`src/rtl/radar_pkg.sv`:
```
// Shared radar front-end constants and chirp sequencer state encoding.
// Used by the chirp controller, its alignment delay and the NCO.
package radar_pkg;
  localparam int RADAR_PHASE_WIDTH = 32;
  localparam int RADAR_CNT_WIDTH   = 16;
  localparam int RADAR_NCO_LATENCY = 2;

  typedef enum logic [1:0] {
    IDLE   = 2'd0,
    SWEEP  = 2'd1,
    LISTEN = 2'd2
  } chirp_state_t;
endpackage

```
`src/rtl/lfm_align_dly.sv`:
```
// Fixed-depth shift register carrying {gate, sof, eof} alongside the NCO pipeline.
// Latency DEPTH clocks; no backpressure, advances every clock.
module lfm_align_dly
  import radar_pkg::*;
#(
  parameter int DEPTH = RADAR_NCO_LATENCY
) (
  input  logic       clk,
  input  logic       rst,
  input  logic [2:0] d,
  output logic [2:0] q
);
  logic [2:0] sr [DEPTH];

  always_ff @(posedge clk or posedge rst) begin
    if (rst) begin
      for (int i = 0; i < DEPTH; i++) sr[i] <= '0;
    end else begin
      sr[0] <= d;
      for (int i = 1; i < DEPTH; i++) sr[i] <= sr[i-1];
    end
  end

  assign q = sr[DEPTH-1];
endmodule

```
`src/rtl/lfm_chirp_ctrl.sv`:
```
// Linear-FM chirp sequencer driving NCO phase_increment; gate/SOF/EOF delayed NCO_LATENCY to match NCO output.
// No backpressure; optional LFM_AUTO_REPEAT_EN adds a stop input and back-to-back PRIs.
module lfm_chirp_ctrl
  import radar_pkg::*;
#(
  parameter int PHASE_WIDTH = RADAR_PHASE_WIDTH,
  parameter int CNT_WIDTH   = RADAR_CNT_WIDTH,
  parameter int NCO_LATENCY = RADAR_NCO_LATENCY
) (
  input  logic                   clk,
  input  logic                   rst,
`ifdef LFM_AUTO_REPEAT_EN
  input  logic                   stop,
`endif
  input  logic                   start,
  input  logic [PHASE_WIDTH-1:0] cfg_start_inc,
  input  logic [PHASE_WIDTH-1:0] cfg_step,
  input  logic [CNT_WIDTH-1:0]   cfg_pulse_len,
  input  logic [CNT_WIDTH-1:0]   cfg_pri_len,
  output logic [PHASE_WIDTH-1:0] phase_increment,
  output logic                   busy,
  output logic                   pulse_gate,
  output logic                   pulse_sof,
  output logic                   pulse_eof,
  output logic                   cfg_err
);
  localparam logic [CNT_WIDTH-1:0] ONE = {{(CNT_WIDTH-1){1'b0}}, 1'b1};

  chirp_state_t           state;
  logic [PHASE_WIDTH-1:0] inc_q, start_inc_sh, step_sh;
  logic [CNT_WIDTH-1:0]   pulse_len_sh, pri_len_sh, cnt;
  logic                   raw_gate, raw_sof, raw_eof;
  logic [2:0]             dly_q;
`ifdef LFM_AUTO_REPEAT_EN
  logic                   stop_req;
`endif

  logic cfg_bad, sweep_last, listen_last, pri_end;
  assign cfg_bad     = (cfg_pulse_len == '0) || (cfg_pri_len < cfg_pulse_len);
  assign sweep_last  = (cnt == pulse_len_sh - ONE);
  assign listen_last = (cnt == pri_len_sh - pulse_len_sh - ONE);
  // PRI boundary: last sweep sample with no listen window, or last listen cycle.
  assign pri_end = ((state == SWEEP) && sweep_last && (pri_len_sh == pulse_len_sh)) ||
                   ((state == LISTEN) && listen_last);

  always_ff @(posedge clk or posedge rst) begin
    if (rst) begin
      state        <= IDLE;
      busy         <= 1'b0;
      cfg_err      <= 1'b0;
      inc_q        <= '0;
      cnt          <= '0;
      start_inc_sh <= '0;
      step_sh      <= '0;
      pulse_len_sh <= '0;
      pri_len_sh   <= '0;
      raw_gate     <= 1'b0;
      raw_sof      <= 1'b0;
      raw_eof      <= 1'b0;
`ifdef LFM_AUTO_REPEAT_EN
      stop_req     <= 1'b0;
`endif
    end else begin
      cfg_err <= 1'b0;
      case (state)
        IDLE: begin
`ifdef LFM_AUTO_REPEAT_EN
          stop_req <= 1'b0;
`endif
          if (start) begin
            if (cfg_bad) begin
              cfg_err <= 1'b1;
            end else begin
              start_inc_sh <= cfg_start_inc;
              step_sh      <= cfg_step;
              pulse_len_sh <= cfg_pulse_len;
              pri_len_sh   <= cfg_pri_len;
              state        <= SWEEP;
              busy         <= 1'b1;
              inc_q        <= cfg_start_inc;
              cnt          <= '0;
              raw_gate     <= 1'b1;
              raw_sof      <= 1'b1;
              raw_eof      <= (cfg_pulse_len == ONE);
            end
          end
        end
        SWEEP, LISTEN: begin
`ifdef LFM_AUTO_REPEAT_EN
          stop_req <= stop_req | stop;
`endif
          if (pri_end) begin
`ifdef LFM_AUTO_REPEAT_EN
            if (!(stop || stop_req)) begin
              state    <= SWEEP;
              inc_q    <= start_inc_sh;
              cnt      <= '0;
              raw_gate <= 1'b1;
              raw_sof  <= 1'b1;
              raw_eof  <= (pulse_len_sh == ONE);
            end else begin
              stop_req <= 1'b0;
              state    <= IDLE;
              busy     <= 1'b0;
              inc_q    <= '0;
              cnt      <= '0;
              raw_gate <= 1'b0;
              raw_sof  <= 1'b0;
              raw_eof  <= 1'b0;
            end
`else
            state    <= IDLE;
            busy     <= 1'b0;
            inc_q    <= '0;
            cnt      <= '0;
            raw_gate <= 1'b0;
            raw_sof  <= 1'b0;
            raw_eof  <= 1'b0;
`endif
          end else if (state == SWEEP) begin
            if (sweep_last) begin
              state    <= LISTEN;
              inc_q    <= '0;
              cnt      <= '0;
              raw_gate <= 1'b0;
              raw_sof  <= 1'b0;
              raw_eof  <= 1'b0;
            end else begin
              inc_q   <= inc_q + step_sh;
              cnt     <= cnt + ONE;
              raw_sof <= 1'b0;
              raw_eof <= (cnt + ONE == pulse_len_sh - ONE);
            end
          end else begin
            cnt <= cnt + ONE;
          end
        end
        default: begin
          state <= IDLE;
          busy  <= 1'b0;
        end
      endcase
    end
  end

  lfm_align_dly #(.DEPTH(NCO_LATENCY)) u_align_dly (
    .clk (clk),
    .rst (rst),
    .d   ({raw_gate, raw_sof, raw_eof}),
    .q   (dly_q)
  );

  assign phase_increment = inc_q;
  assign pulse_gate      = dly_q[2];
  assign pulse_sof       = dly_q[1];
  assign pulse_eof       = dly_q[0];
endmodule

```
`config.mk`:
```
export PLATFORM = ihp-sg13g2
export DESIGN_NAME = lfm_chirp_ctrl
export DESIGN_NICKNAME = d
export VERILOG_FILES = /design/src/rtl/radar_pkg.sv /design/src/rtl/lfm_align_dly.sv /design/src/rtl/lfm_chirp_ctrl.sv
export SDC_FILE = /design/constraint.sdc
export NUM_CORES = 1
export LEC_CHECK = 0
export BUFFER_PORTS_ARGS = -buffer_cell sg13g2_buf_2
export CAP_MARGIN = 0
export CORE_ASPECT_RATIO = 1.75
export CORE_MARGIN = 22
export CORE_UTILIZATION = 39
export CTS_BUF_LIST = sg13g2_buf_16
export DETAILED_ROUTE_END_ITERATION = 10
export HOLD_SLACK_MARGIN = 0.06
export PLACE_DENSITY = 0.64
export SETUP_SLACK_MARGIN = 0.1
export SYNTH_ARGS = -nofsm -noshare
export SYNTH_HDL_FRONTEND = slang
export SYNTH_SLANG_ARGS = --single-unit
```
`constraint.sdc`:
```
create_clock -name clk -period 9.1 [get_ports clk]
set_input_delay 1.82 -clock clk [delete_from_list [all_inputs] [get_ports clk]]
set_output_delay 1.82 -clock clk [all_outputs]
set_load 0.05 [all_outputs]
```
### After elaboration in Yosys (flattened, before gate mapping)

Index checks and enable logic that the tools add are counted.

| word-level totals | value |
|---|---|
| register bits after elaboration | 125 |
| bits of input ports | 99 |
| logic and storage cells | 85 |

| operators by class | value |
|---|---|
| $add $sub $neg | 5 |
| magnitude comparators | 1 |
| eq/ne operators | 12 |
| multiplexer cells | 38 |
| bitwise gates (word level) | 1 |
| reduce and logical (&&, ||, !) cells | 15 |

Operators by type and width:

| cell | number |
|---|---|
| two-way mux 32 bit | 5 |
| two-way mux 16 bit | 5 |
| == test 16 bit | 4 |
| case mux 32 bit (2 select lines) | 1 |
| adder 32 bit | 1 |
| case mux 16 bit (2 select lines) | 1 |
| subtractor 16 x 1 -> 16 bit, second input constant | 2 |
| adder 16 x 1 -> 16 bit, second input constant | 1 |
| == test 16 x 1 -> 1 bit, second input constant | 1 |
| zero test 16 bit | 1 |
| less-than comparator 16 bit | 1 |
| two-way mux 1 bit | 16 |
| subtractor 16 bit | 1 |
| two-way mux 2 bit | 5 |
| AND reduction 3 bit | 3 |
| case mux 1 bit (2 select lines) | 4 |
| AND reduction 4 bit | 2 |
| inequality test 2 bit, second input constant | 3 |
| inequality test 3 bit, second input constant | 2 |
| AND reduction 5 bit | 1 |
| case mux 2 bit (2 select lines) | 1 |
| logical AND 1 bit | 3 |
| == test 2 x 1 -> 1 bit, second input constant | 1 |
| == test 2 bit, second input constant | 1 |
| other kinds (5) | 6 |

### Longest topological paths before layout

Gate-level depths: netlist of the first run.

| depth | value |
|---|---|
| depth after elaboration | 7 |
| depth in mapped cells | 22 |

### Hierarchy

Synthesis of the first run repeated with hierarchy kept, for this count alone.

| unflattened totals | value |
|---|---|
| cell total of the unflattened synthesis | 1214 |
| area total of the unflattened synthesis | 16935.9 sq um |

By module, submodules not included:

| module | times used | cells an instance | area an instance (sq um) | seq. area each (sq um) |
|---|---|---|---|---|
| lfm_chirp_ctrl | 1 | 1204 | 16612.9 | 5829.7 |
| lfm_align_dly | 1 | 10 | 323.0 | 293.9 |

### Worst setup path before layout of the first run

No wires, ideal clock.

| timing path | value |
|---|---|
| path kind | input to register |
| start | in cfg_pulse_len[0] |
| end | reg pulse_len_sh[14] |
| setup time | 0.122 ns |
| data arrival time | 3.527 ns |
| required time | 8.978 ns |
| setup slack | 5.450 ns |
| cell stages on the path | 14 |
| buffers on the path | 3 |
| path through | nor2b_1 a221oi_1 a221oi_1 nand3b_1 o21ai_1 a21o_1 a221oi_1 nor4_1 or3_1 and3_1 buf_1 buf_1 buf_1 mux2_1 |

| between the ends | value |
|---|---|
| cells in the longest elaborated chain, start to end | 4 |
| elaborated cells between the ends (all ways) | 5 |

RTL lines:

| item | line | source |
|---|---|---|
| from (decl) | lfm_chirp_ctrl.sv:18 | `input logic [CNT_WIDTH-1:0] cfg_pulse_len,` |
| less-than comparator 16 bit / zero test 16 bit (equally long branches) | lfm_chirp_ctrl.sv:39 | `assign cfg_bad = (cfg_pulse_len == '0) \|\| (cfg_pri_len < cfg_pulse_len);` |
| logical OR 1 bit (*) | lfm_chirp_ctrl.sv:39 |  |
| NOT 1 bit (no line) (*) | -- |  |
| AND reduction 3 bit (no line) (*) | -- |  |
| to (signal assigned) | lfm_chirp_ctrl.sv:76 | `pulse_len_sh <= cfg_pulse_len;` |
| to (decl) | lfm_chirp_ctrl.sv:31 | `logic [CNT_WIDTH-1:0] pulse_len_sh, pri_len_sh, cnt;` |

Every way passes the cells marked *; elsewhere a longest branch is shown, timed or not.
A chain may end at the register's enable or synchronous reset.

### Worst setup path in the final report of the first run

| timing path | value |
|---|---|
| start | in cfg_pulse_len[14] |
| end | reg inc_q[8] (netlist: phase_increment[8]) |

| between the ends | value |
|---|---|
| cells in the longest elaborated chain, start to end | 4 |
| elaborated cells between the ends (all ways) | 5 |

RTL lines:

| item | line | source |
|---|---|---|
| less-than comparator 16 bit / zero test 16 bit (equally long branches) | lfm_chirp_ctrl.sv:39 |  |
| logical OR 1 bit (*) | lfm_chirp_ctrl.sv:39 |  |
| inequality test 2 bit (no line) (*) | -- |  |
| AND reduction 4 bit (no line) (*) | -- |  |
| to (signal assigned) | lfm_chirp_ctrl.sv:80 | `inc_q <= cfg_start_inc;` |
| to (signal assigned) | lfm_chirp_ctrl.sv:129 | `inc_q <= inc_q + step_sh;` |
| to (decl) | lfm_chirp_ctrl.sv:30 | `logic [PHASE_WIDTH-1:0] inc_q, start_inc_sh, step_sh;` |

Marks and branches as above.

==> results of run 1 <==
[logic make-up after synthesis]
| kind of cell | synth area share (%) |
|---|---|
| muxes | 5.31 |
| buffers and inverters | 8.41 |
| and+or+nand+nor | 25.0 |
| xor gates and xnor gates | 7.65 |
| AOI/OAI and AO/OA | 17.8 |
| DFF | 35.8 |
[worst max-delay path: cells and delay by family]
kind	cells	cell delay [ns]
and+or+nand+nor	5	1.16
buffers and inverters	6	0.77
AOI/OAI and AO/OA	2	0.55
[how the worst max path moves through the flow]
stage | cells after the start | endpoint | slack, ns | start
2_1_floorplan | 1 | busy | 4.93 | rst
3_3_place_gp | 13 | phase_increment[8] | 4.59 | cfg_pulse_len[14]
3_5_place_dp | 13 | phase_increment[8] | 4.52 | cfg_pulse_len[14]
4_1_cts | 13 | phase_increment[8] | 4.85 | cfg_pulse_len[14]
5_1_grt | 13 | phase_increment[8] | 4.64 | cfg_pulse_len[14]
6_report | 13 | phase_increment[8] | 4.96 | cfg_pulse_len[14]
[stage by stage]
stage	hold slack, ns	setup slack, ns	instance area, um2	util, %
CTS	0.193	4.85	20100	46.0
detailed placement	0.187	4.52	17800	40.9
finish	0.193	4.96	20100	46.0
global placement	0.186	4.59	17800	40.9
global route	0.176	4.64	20100	46.0
floorplan	0.184	4.93	17100	-
[layout make-up]
cell class,instances,share of cell area (%)
clock buffers,49,11.1
clock inverters,3,0.0814
inverters,73,2.05
multi-input cells,907,47.5
flip-flops and latches,125,30.5
repair buffers,208,8.75
[per-layer routing]
metal | GRT usage (%) | wire (um) | vias up
Metal1 | - | - | 4566
Metal2 | 24.0 | 22800 | 4178
Metal3 | 10.6 | 14800 | 371
Metal4 | 0.574 | 3130 | 9
Metal5 | 0 | 20 | -
[state kept, by name, summed over array words and instances (netlist names)]
name / flops
busy: 1
cfg_err: 1
cnt: 16
phase_increment: 32
pri_len_sh: 16
pulse_len_sh: 16
raw_eof: 1
raw_gate: 1
raw_sof: 1
state: 2
step_sh: 32
u_align_dly.q: 3
u_align_dly.sr: 3
[report_power, final]
part / switching (mW) / internal [mW] / total, mW
combinational: 0.952 / 0.705 / 1.66
clock: 0.257 / 0.779 / 1.04
sequential: 0.219 / 1.09 / 1.30
total: 1.43 / 2.57 / 4.00
[cell usage in the layout, fill, tap and decap left out, types with 30 or more instances in the layout]
cell        n
a221oi_1   40
a22oi_1    30
buf_16     49
nor2_1     85
o21ai_1   147
xnor2_1    67
nand2_1   109
mux2_1     50
inv_1      74
buf_1      73
nand2b_1   44
dfrbpq_1  125
buf_2     135
and2_1     33
a21oi_1    53
nor2b_1    32
==> impl_results.md, run 1 <==
- Total core area: 0.0436 mm2
- CP most frequent cell: buf_1
- Setup TNS: 0 ns
- Post-CTS Setup Inserts: 0
- Worst slew margin: 78.2%
- CP Max Fanout: 8
- Worst clock skew: 0.0104 ns
- Top cells by area in the synthesized netlist: dfrbpq_1 (36%), o21ai_1 (7.8%), xnor2_1 (5.7%)
- Hold WC Path Type: reg -> reg
- Synth top cells by count: o21ai_1 (147), dfrbpq_1 (125), nand2_1 (109)
- Post-synthesis cell type count: 38
- Hold depth: 0
- Syn_nets: 1305
- Initial antenna violation count: 0
- FF-to-FF End: phase_increment[3]
- Post-CTS Resized: 0
- Max Root-Sink Buffers: 3
- FILL cells: 2657
- CP startpoint kind: input pin
- DRC errors left: 0
- Max incr delay on CP: 0.45 ns
- IO Pins: 136
- Dpl cells: 1313
- Vias in the first global route: 8505
- DR vias/cell: 6.68
- DRT antenna net count: 0
- Seq/Total Area, Yosys: 35.8%
- GPL Wtd Cong: 0.536
- Largest net degree at the start of global routing: 17
- Failing checks: max-fanout violations
- Ys flop type: dfrbpq_1
- Max-fanout violation count: 1
- Clock Latency Late Sink: 0.29 ns
- GRT overflow: 0
- CTS HTree Levels: 5
- Hold Startpoint: u_align_dly.sr[5]
- Final WL: 40.7 mm
- Worst r2r path cells: 17
- WL/cell: 29.9 um
- Finished Layout Cells: 1365
- Initial Util: 39.2%
- Most common cell in the netlist: o21ai_1
- CTS sink cnt: 125
- Die W: 202 um
- Max Transition Viols Final: 0
- Post-Synthesis Cells: 1206
- RSZ-0062 raised after global routing: false
- Final hold vios: 0
- Tmin final: 4.14 ns
- Pwr per Cell Area: 199 mW/mm2
- DP Wirelength: 33.1 mm
- Mapped Avg Cell Area: 14.2 um2
- Die area: 0.0649 mm2
- Worst VDD drop: 0.00346 V
- Post-CTS Hold Buffers: 0
- CP max stage cell: nor4_1
- Global-route wire length before repair: 61.4 mm
- Initial DRC count: 796
- Total power: 4.00 mW
- Worst Hold Path EP: u_align_dly.q[2]
- Max cap viols: 0
- R2R Setup Slk: 5.67 ns
- Port buffer count: 135
- P_leak: 1590 nW
- TritonCTS clock tree: done
- Footprint of the multi-input gates: 0.00953 mm2
- Leading area contributor after synthesis: dfrbpq_1
- Number of CTS-inserted buffers: 49
- Worst Path Class, Setup: in -> reg
- Total Routing Usage GR: 8.36%
- Mapped Area: 0.0171 mm2
- N_diodes: 0
- Crit path arrival time: 4.31 ns
- Well Taps: 0
- Ratio of cells with drive above 1 in the final layout: 14.5%
- Worst Setup End Kind: register
- NumNets Final: 1463
- Status: complete, but fails checks
- Worst-margin pin slew: 0.547 ns
- Final setup violation count: 0
- Clk slew on worst S/H paths: 0.02 ns
- Tcrit/Tclk final: 45.5%
- CP Cell Sequence: buf_2, nor4_1, nand4_1, o21ai_1, nor4_1, or3_1, and3_1, buf_1, buf_1, buf_1, buf_1, a221oi_1, inv_1
- Layout area overhead: 17.4%
- Detailed-route via count: 9124
- Register area: 0.00612 mm2
- Drt pass-1 iters: 5
- Yosys warning total: 1
- Cell Rows: 73
- Yosys reg bits: 125
- Root Buffer: buf_16
- Synth top area share: 35.8%
- Worst r2r src: pulse_len_sh[1]
- Worst Path Required: 9.27 ns
- Max Freq: 241 MHz
- Die H: 321 um
Note: power is estimated with default switching activity, not from simulation.
==> run 2, diff against run 1 <==
clock period = 4.1 ns   (was 9.1 ns; I/O delays follow)
==> run 2 against run 1 <==
The flow still finishes with violations (max-fanout violations). Power increased by 120%. Clock skew decreased by 0.0034 ns. Critical path depth increased by 2. Global-route usage decreased by 0.067 points. Combinational power increased by 120%. Sequential cell count unchanged. Largest cell class unchanged. Sequential power increased by 120%. Die area unchanged. Clock-buffer cell count unchanged. Worst hold slack improved by 0.0035 ns. Final area increased by 0.14%. Wire length decreased by 0.83%.
==> impl_results.md, run 2 (same netlist as run 1, synthesis figures left out) <==
- FF-to-FF End: phase_increment[9]
- Tmin final: 3.26 ns
- NumNets Final: 1464
- Metal4 wire length: 1.92 mm
- Max Root-Sink Buffers: 3
- Post-CTS Hold Buffers: 0
- Ratio of cells with drive above 1 in the final layout: 14.9%
- Layout area overhead: 17.5%
- Worst r2r path cells: 15
- Commonest non-fill, non-tap cell in the layout: o21ai_1
- IO Pins: 136
- End of the critical path: phase_increment[9]
- Worst Path Required: 4.27 ns
- Post-CTS Resized: 0
- Largest net degree at the start of global routing: 17
- Global-route wire length before repair: 60.9 mm
- RSZ-0062 raised after global routing: false
- WL/cell: 29.6 um
- P_leak: 1600 nW
- Initial DRC count: 459
- Pwr per Cell Area: 441 mW/mm2
- Die H: 321 um
- Worst Setup End Kind: register
- Well Taps: 0
- Worst slew margin: 78.1%
- R2R Setup Slk: 0.84 ns
- Dpl cells: 1314
- CTS sink cnt: 125
- Detailed-route via count: 9039
- GRT overflow: 0
- Most frequent cells in the layout: o21ai_1 (147), buf_2 (139), dfrbpq_1 (125), nand2_1 (109), nor2_1 (85)
- Setup TNS: 0 ns
- DRT antenna net count: 0
- Drt pass-1 iters: 4
- DRC errors left: 0
- Final hold vios: 0
- Max cap viols: 0
- Die W: 202 um
- Worst clock skew: 0.00693 ns
- Total core area: 0.0436 mm2
- Root Buffer: buf_16
- GPL Wtd Cong: 0.543
- Worst VDD drop: 0.00505 V
- Initial antenna violation count: 0
- Worst Path Class, Setup: reg -> reg
- Status: complete, but fails checks
- Worst-margin pin slew: 0.548 ns
- CP startpoint kind: register
- DR vias/cell: 6.62
- Number of CTS-inserted buffers: 49
- TritonCTS clock tree: done
- Total Routing Usage GR: 8.29%
- Metal2 wire length: 24.1 mm
- Hold WC Path Type: reg -> reg
- Port buffer count: 135
- N_diodes: 0
- Max Transition Viols Final: 0
- Final WL: 40.4 mm
- CP Max Fanout: 8
- DP Wirelength: 33.2 mm
- Crit path arrival time: 3.43 ns
- Final setup violation count: 0
- Clock Latency Late Sink: 0.29 ns
- Post-CTS Setup Inserts: 0
- Tcrit/Tclk final: 79.5%
- FILL cells: 2620
- Failing checks: max-fanout violations
- Max Freq: 307 MHz
- Max-fanout violation count: 1
- Worst r2r src: pulse_len_sh[1]
- WL Metal3: 14.3 mm
- Critical Path Source: pulse_len_sh[1]
- Clk slew on worst S/H paths: 0.02 ns
- Finished Layout Cells: 1366
- Die area: 0.0649 mm2
- CTS HTree Levels: 5
- Cell Rows: 73
- Initial Util: 39.2%
- Vias in the first global route: 8412
==> run 2: cell count changes in the layout (fill, tap and decap cells not counted) <==
cell	change
buf_1	-5
buf_4	+2
buf_2	+4
==> run 2: final cells by class <==
class / instances / area [um2] / share of cell area (%)
clock inverters: 3 / 16.3 / 0.0813
inverters: 73 / 412 / 2.05
clock buffers: 49 / 2220 / 11.1
flip-flops and latches: 125 / 6120 / 30.5
repair buffers: 209 / 1780 / 8.88
multi-input cells: 907 / 9530 / 47.4
==> run 2: worst max-delay path, stage by stage (launching register included) <==
cell      delay, ns
dfrbpq_1       0.26
nor3_2         0.26
nand3_1        0.30
or3_1          0.29
or3_1          0.22
or3_1          0.25
or4_1          0.20
o21ai_1        0.05
a22oi_1        0.14
nand3b_1       0.25
nand2_2        0.19
buf_1          0.20
buf_1          0.22
o21ai_1        0.12
a221oi_1       0.15
inv_1          0.05
==> run 2: per-stage QoR <==
| stage | power [mW] | util (%) | area [um2] | hold slack (ns) | setup slack (ns) |
|---|---|---|---|---|---|
| 3_3_place_gp | 6.47 | 41.0 | 17800 | 0.186 | 0.724 |
| 6_report | 8.85 | 46.1 | 20100 | 0.197 | 0.840 |
| 4_1_cts | 8.86 | 46.1 | 20100 | 0.198 | 0.841 |
| 3_5_place_dp | 6.54 | 41.0 | 17800 | 0.188 | 0.687 |
| 5_1_grt | 9.39 | 46.1 | 20100 | 0.207 | 0.619 |
| 2_1_floorplan | 5.82 | - | 17100 | 0.184 | 0.933 |
==> run 2: power by group <==
part	switching, mW	internal [mW]	total, mW
clock	0.566	1.73	2.30
sequential	0.470	2.41	2.88
combinational	2.11	1.57	3.68
total	3.15	5.71	8.85
==> run 2: how the worst min path moves through the flow <==
stage	start	endpoint	slack, ns	cells past startpoint
after floorplan	u_align_dly.sr[3]	u_align_dly.q[0]	0.18	0
after global placement	u_align_dly.sr[3]	u_align_dly.q[0]	0.19	0
after detailed placement	u_align_dly.sr[5]	u_align_dly.q[2]	0.19	0
after CTS	u_align_dly.sr[5]	u_align_dly.q[2]	0.20	0
after global routing	u_align_dly.sr[3]	u_align_dly.q[0]	0.21	0
final	u_align_dly.sr[5]	u_align_dly.q[2]	0.20	0
==> run 2: layer usage <==
layer   global-route usage (%)  share of wire, %
Metal5                       0                 0
Metal4                   0.143               4.8
Metal3                    10.1                36
Metal2                    24.7                60
==> run 3, diff against run 2 <==
clock period = 3.14 ns   (was 4.1 ns; I/O delays follow)
==> run 3 against run 2 <==
The flow still finishes with violations (max-fanout violations). Register-to-register slack got worse by 0.51 ns. Combinational power rose by 36%. Wire length rose by 2.7%. Sequential power rose by 31%. Fmax rose by 16%. Sequential share of layout area fell by 0.48 points. Via count rose by 1.7%. Clock power rose by 30%. First-iteration DRC count rose by 47%. Critical path depth fell by 1. Non-clock buffer count rose by 25. Die area did not move. Largest cell class unchanged. Largest power group unchanged.
==> impl_results.md, run 3 (same netlist as run 1, synthesis figures left out) <==
- Initial antenna violation count: 0
- CTS HTree Levels: 5
- WL/cell: 29.8 um
- Worst r2r path cells: 14
- DP Wirelength: 33.9 mm
- Pwr per Cell Area: 576 mW/mm2
- Port buffer count: 135
- Max incr delay on CP: 0.34 ns
- GPL Wtd Cong: 0.557
- Vias in the first global route: 8498
- Total power: 11.7 mW
- RSZ-0062 raised after global routing: true
- Worst slew margin: 81.4%
- CP Buf/Inv Count: 0
- Worst VDD drop: 0.00986 V
- Max cap viols: 0
- CP most frequent cell: a221oi_1
- Final setup violation count: 0
- Tcrit/Tclk final: 89.5%
- DRT antenna net count: 0
- Design area: 0.0204 mm2
- Global-route wire length before repair: 62.5 mm
- CP Max Fanout: 6
- Die area: 0.0649 mm2
- DRC errors left: 0
- Tmin final: 2.81 ns
- Most frequent cells in the layout: buf_2 (153), o21ai_1 (147), dfrbpq_1 (125), nand2_1 (109), nor2_1 (85)
- Worst Path Class, Setup: reg -> reg
- Die W: 202 um
- Total Routing Usage GR: 8.55%
- Worst Path Required: 3.30 ns
- Fin util: 46.8%
- DR vias/cell: 6.61
- TritonCTS clock tree: done
- Failing checks: max-fanout violations
- CP startpoint kind: register
- Die H: 321 um
- Initial DRC count: 677
- Clock Latency Late Sink: 0.29 ns
- Drt pass-1 iters: 4
- CP max stage cell: a221oi_1
- Initial Util: 39.2%
- DP Area: 0.0181 mm2
- N_diodes: 0
- FF-to-FF End: phase_increment[30]
- Setup TNS: 0 ns
- Worst Hold Path EP: u_align_dly.q[0]
- Hold depth: 0
- GRT overflow: 0
- Root Buffer: buf_16
- Layout area overhead: 19.4%
- IO Pins: 136
- CP Cell Sequence: nor2_1, o21ai_1, a221oi_1, a21o_1, a221oi_1, nor4_2, a221oi_1, or3_1, a21oi_1, nor3_2, o21ai_1, and2_1, mux2_1, a22oi_1
- Clk slew on worst S/H paths: 0.02 ns
- Total core area: 0.0436 mm2
- Max-fanout violation count: 1
- Hold Startpoint: u_align_dly.sr[3]
- Hold WC Path Type: reg -> reg
- Max Transition Viols Final: 0
- Well Taps: 0
- Final hold vios: 0
- Ratio of cells with drive above 1 in the final layout: 16.2%
- Worst r2r src: phase_increment[1]
- Cell Rows: 73
- Number of CTS-inserted buffers: 49
- Final WL: 41.5 mm
- CP delay by family, top: compound AO/OA/AOI/OAI gates
- Worst-margin pin slew: 0.467 ns
- Worst Setup End Kind: register
- Metal4 wire length: 3.06 mm
- NumNets Final: 1489
- Dpl cells: 1334
- Detailed-route via count: 9189
- Metal2 wire length: 24.2 mm
- R2R Setup Slk: 0.33 ns
- CTS sink cnt: 125
- Status: complete, but fails checks
- Finished Layout Cells: 1391
- Crit path arrival time: 2.97 ns
- Worst clock skew: 0.00954 ns
- Commonest non-fill, non-tap cell in the layout: buf_2
- Max Freq: 356 MHz
- Max Root-Sink Buffers: 3
- Largest net degree at the start of global routing: 17
- WL Metal3: 14.2 mm
- P_leak: 1580 nW
==> run 3: cell types whose count changed in the layout (fill, tap and decap cells not counted), sizes merged <==
cell	change
buf	+25
==> run 3: what timing repair did <==
| action | CTS | global route |
|---|---|---|
| hold buffers | 0 | 0 |
| setup endpoints to repair | 0 | 24 |
| setup buffers | 0 | 5 |
| resized for setup | 0 | 0 |
==> run 3: area by class of cell <==
class | instances | area [um2]
timing repair buffer | 234 | 2100
sequential | 125 | 6120
clock inverter | 3 | 16.3
fill | 2635 | 23200
inverter | 73 | 412
multi-input combinational | 907 | 9530
clock buffer | 49 | 2220
==> run 3: metrics by stage <==
step,worst slack (ns),hold slack (ns)
finish,0.330,0.194
global route,0.00173,0.180
CTS,0.222,0.194
detailed placement,0.221,0.191
global placement,0.266,0.185
floorplan,0.165,0.184
==> run 3: metal layers <==
layer,track usage (%),share of wire (%)
Metal2,25.2,58
Metal3,10.2,34
Metal4,0.683,7.4
Metal5,0,0
==> run 3: how the worst max path moves through the flow <==
| stage | startpoint | end | slack (ns) | depth (start not counted) |
|---|---|---|---|---|
| floorplan | rst | busy | 0.17 | 1 |
| global placement | pulse_len_sh[0] | cnt[2] | 0.27 | 16 |
| finish | phase_increment[1] | phase_increment[30] | 0.33 | 14 |
| CTS | pulse_len_sh[0] | cnt[6] | 0.22 | 16 |
| detailed placement | pulse_len_sh[0] | cnt[6] | 0.22 | 16 |
| global route | phase_increment[1] | phase_increment[30] | 0.002 | 14 |
==> run 3: power by group <==
part           switching [mW]  total [mW]  internal, mW
logic                    2.82        4.99          2.17
registers               0.614        3.76          3.14
clock network           0.743        3.00          2.26
total                    4.18        11.7          7.57
==> run 3: worst reg2reg max path, stage delays in order (launching register included) <==
cell      delay (ns)
dfrbpq_1        0.23
nor2_1          0.12
o21ai_1         0.13
a221oi_1        0.34
a21o_1          0.26
a221oi_1        0.13
nor4_2          0.25
a221oi_1        0.25
or3_1           0.18
a21oi_1         0.17
nor3_2          0.09
o21ai_1         0.14
and2_1          0.15
mux2_1          0.17
a22oi_1         0.08
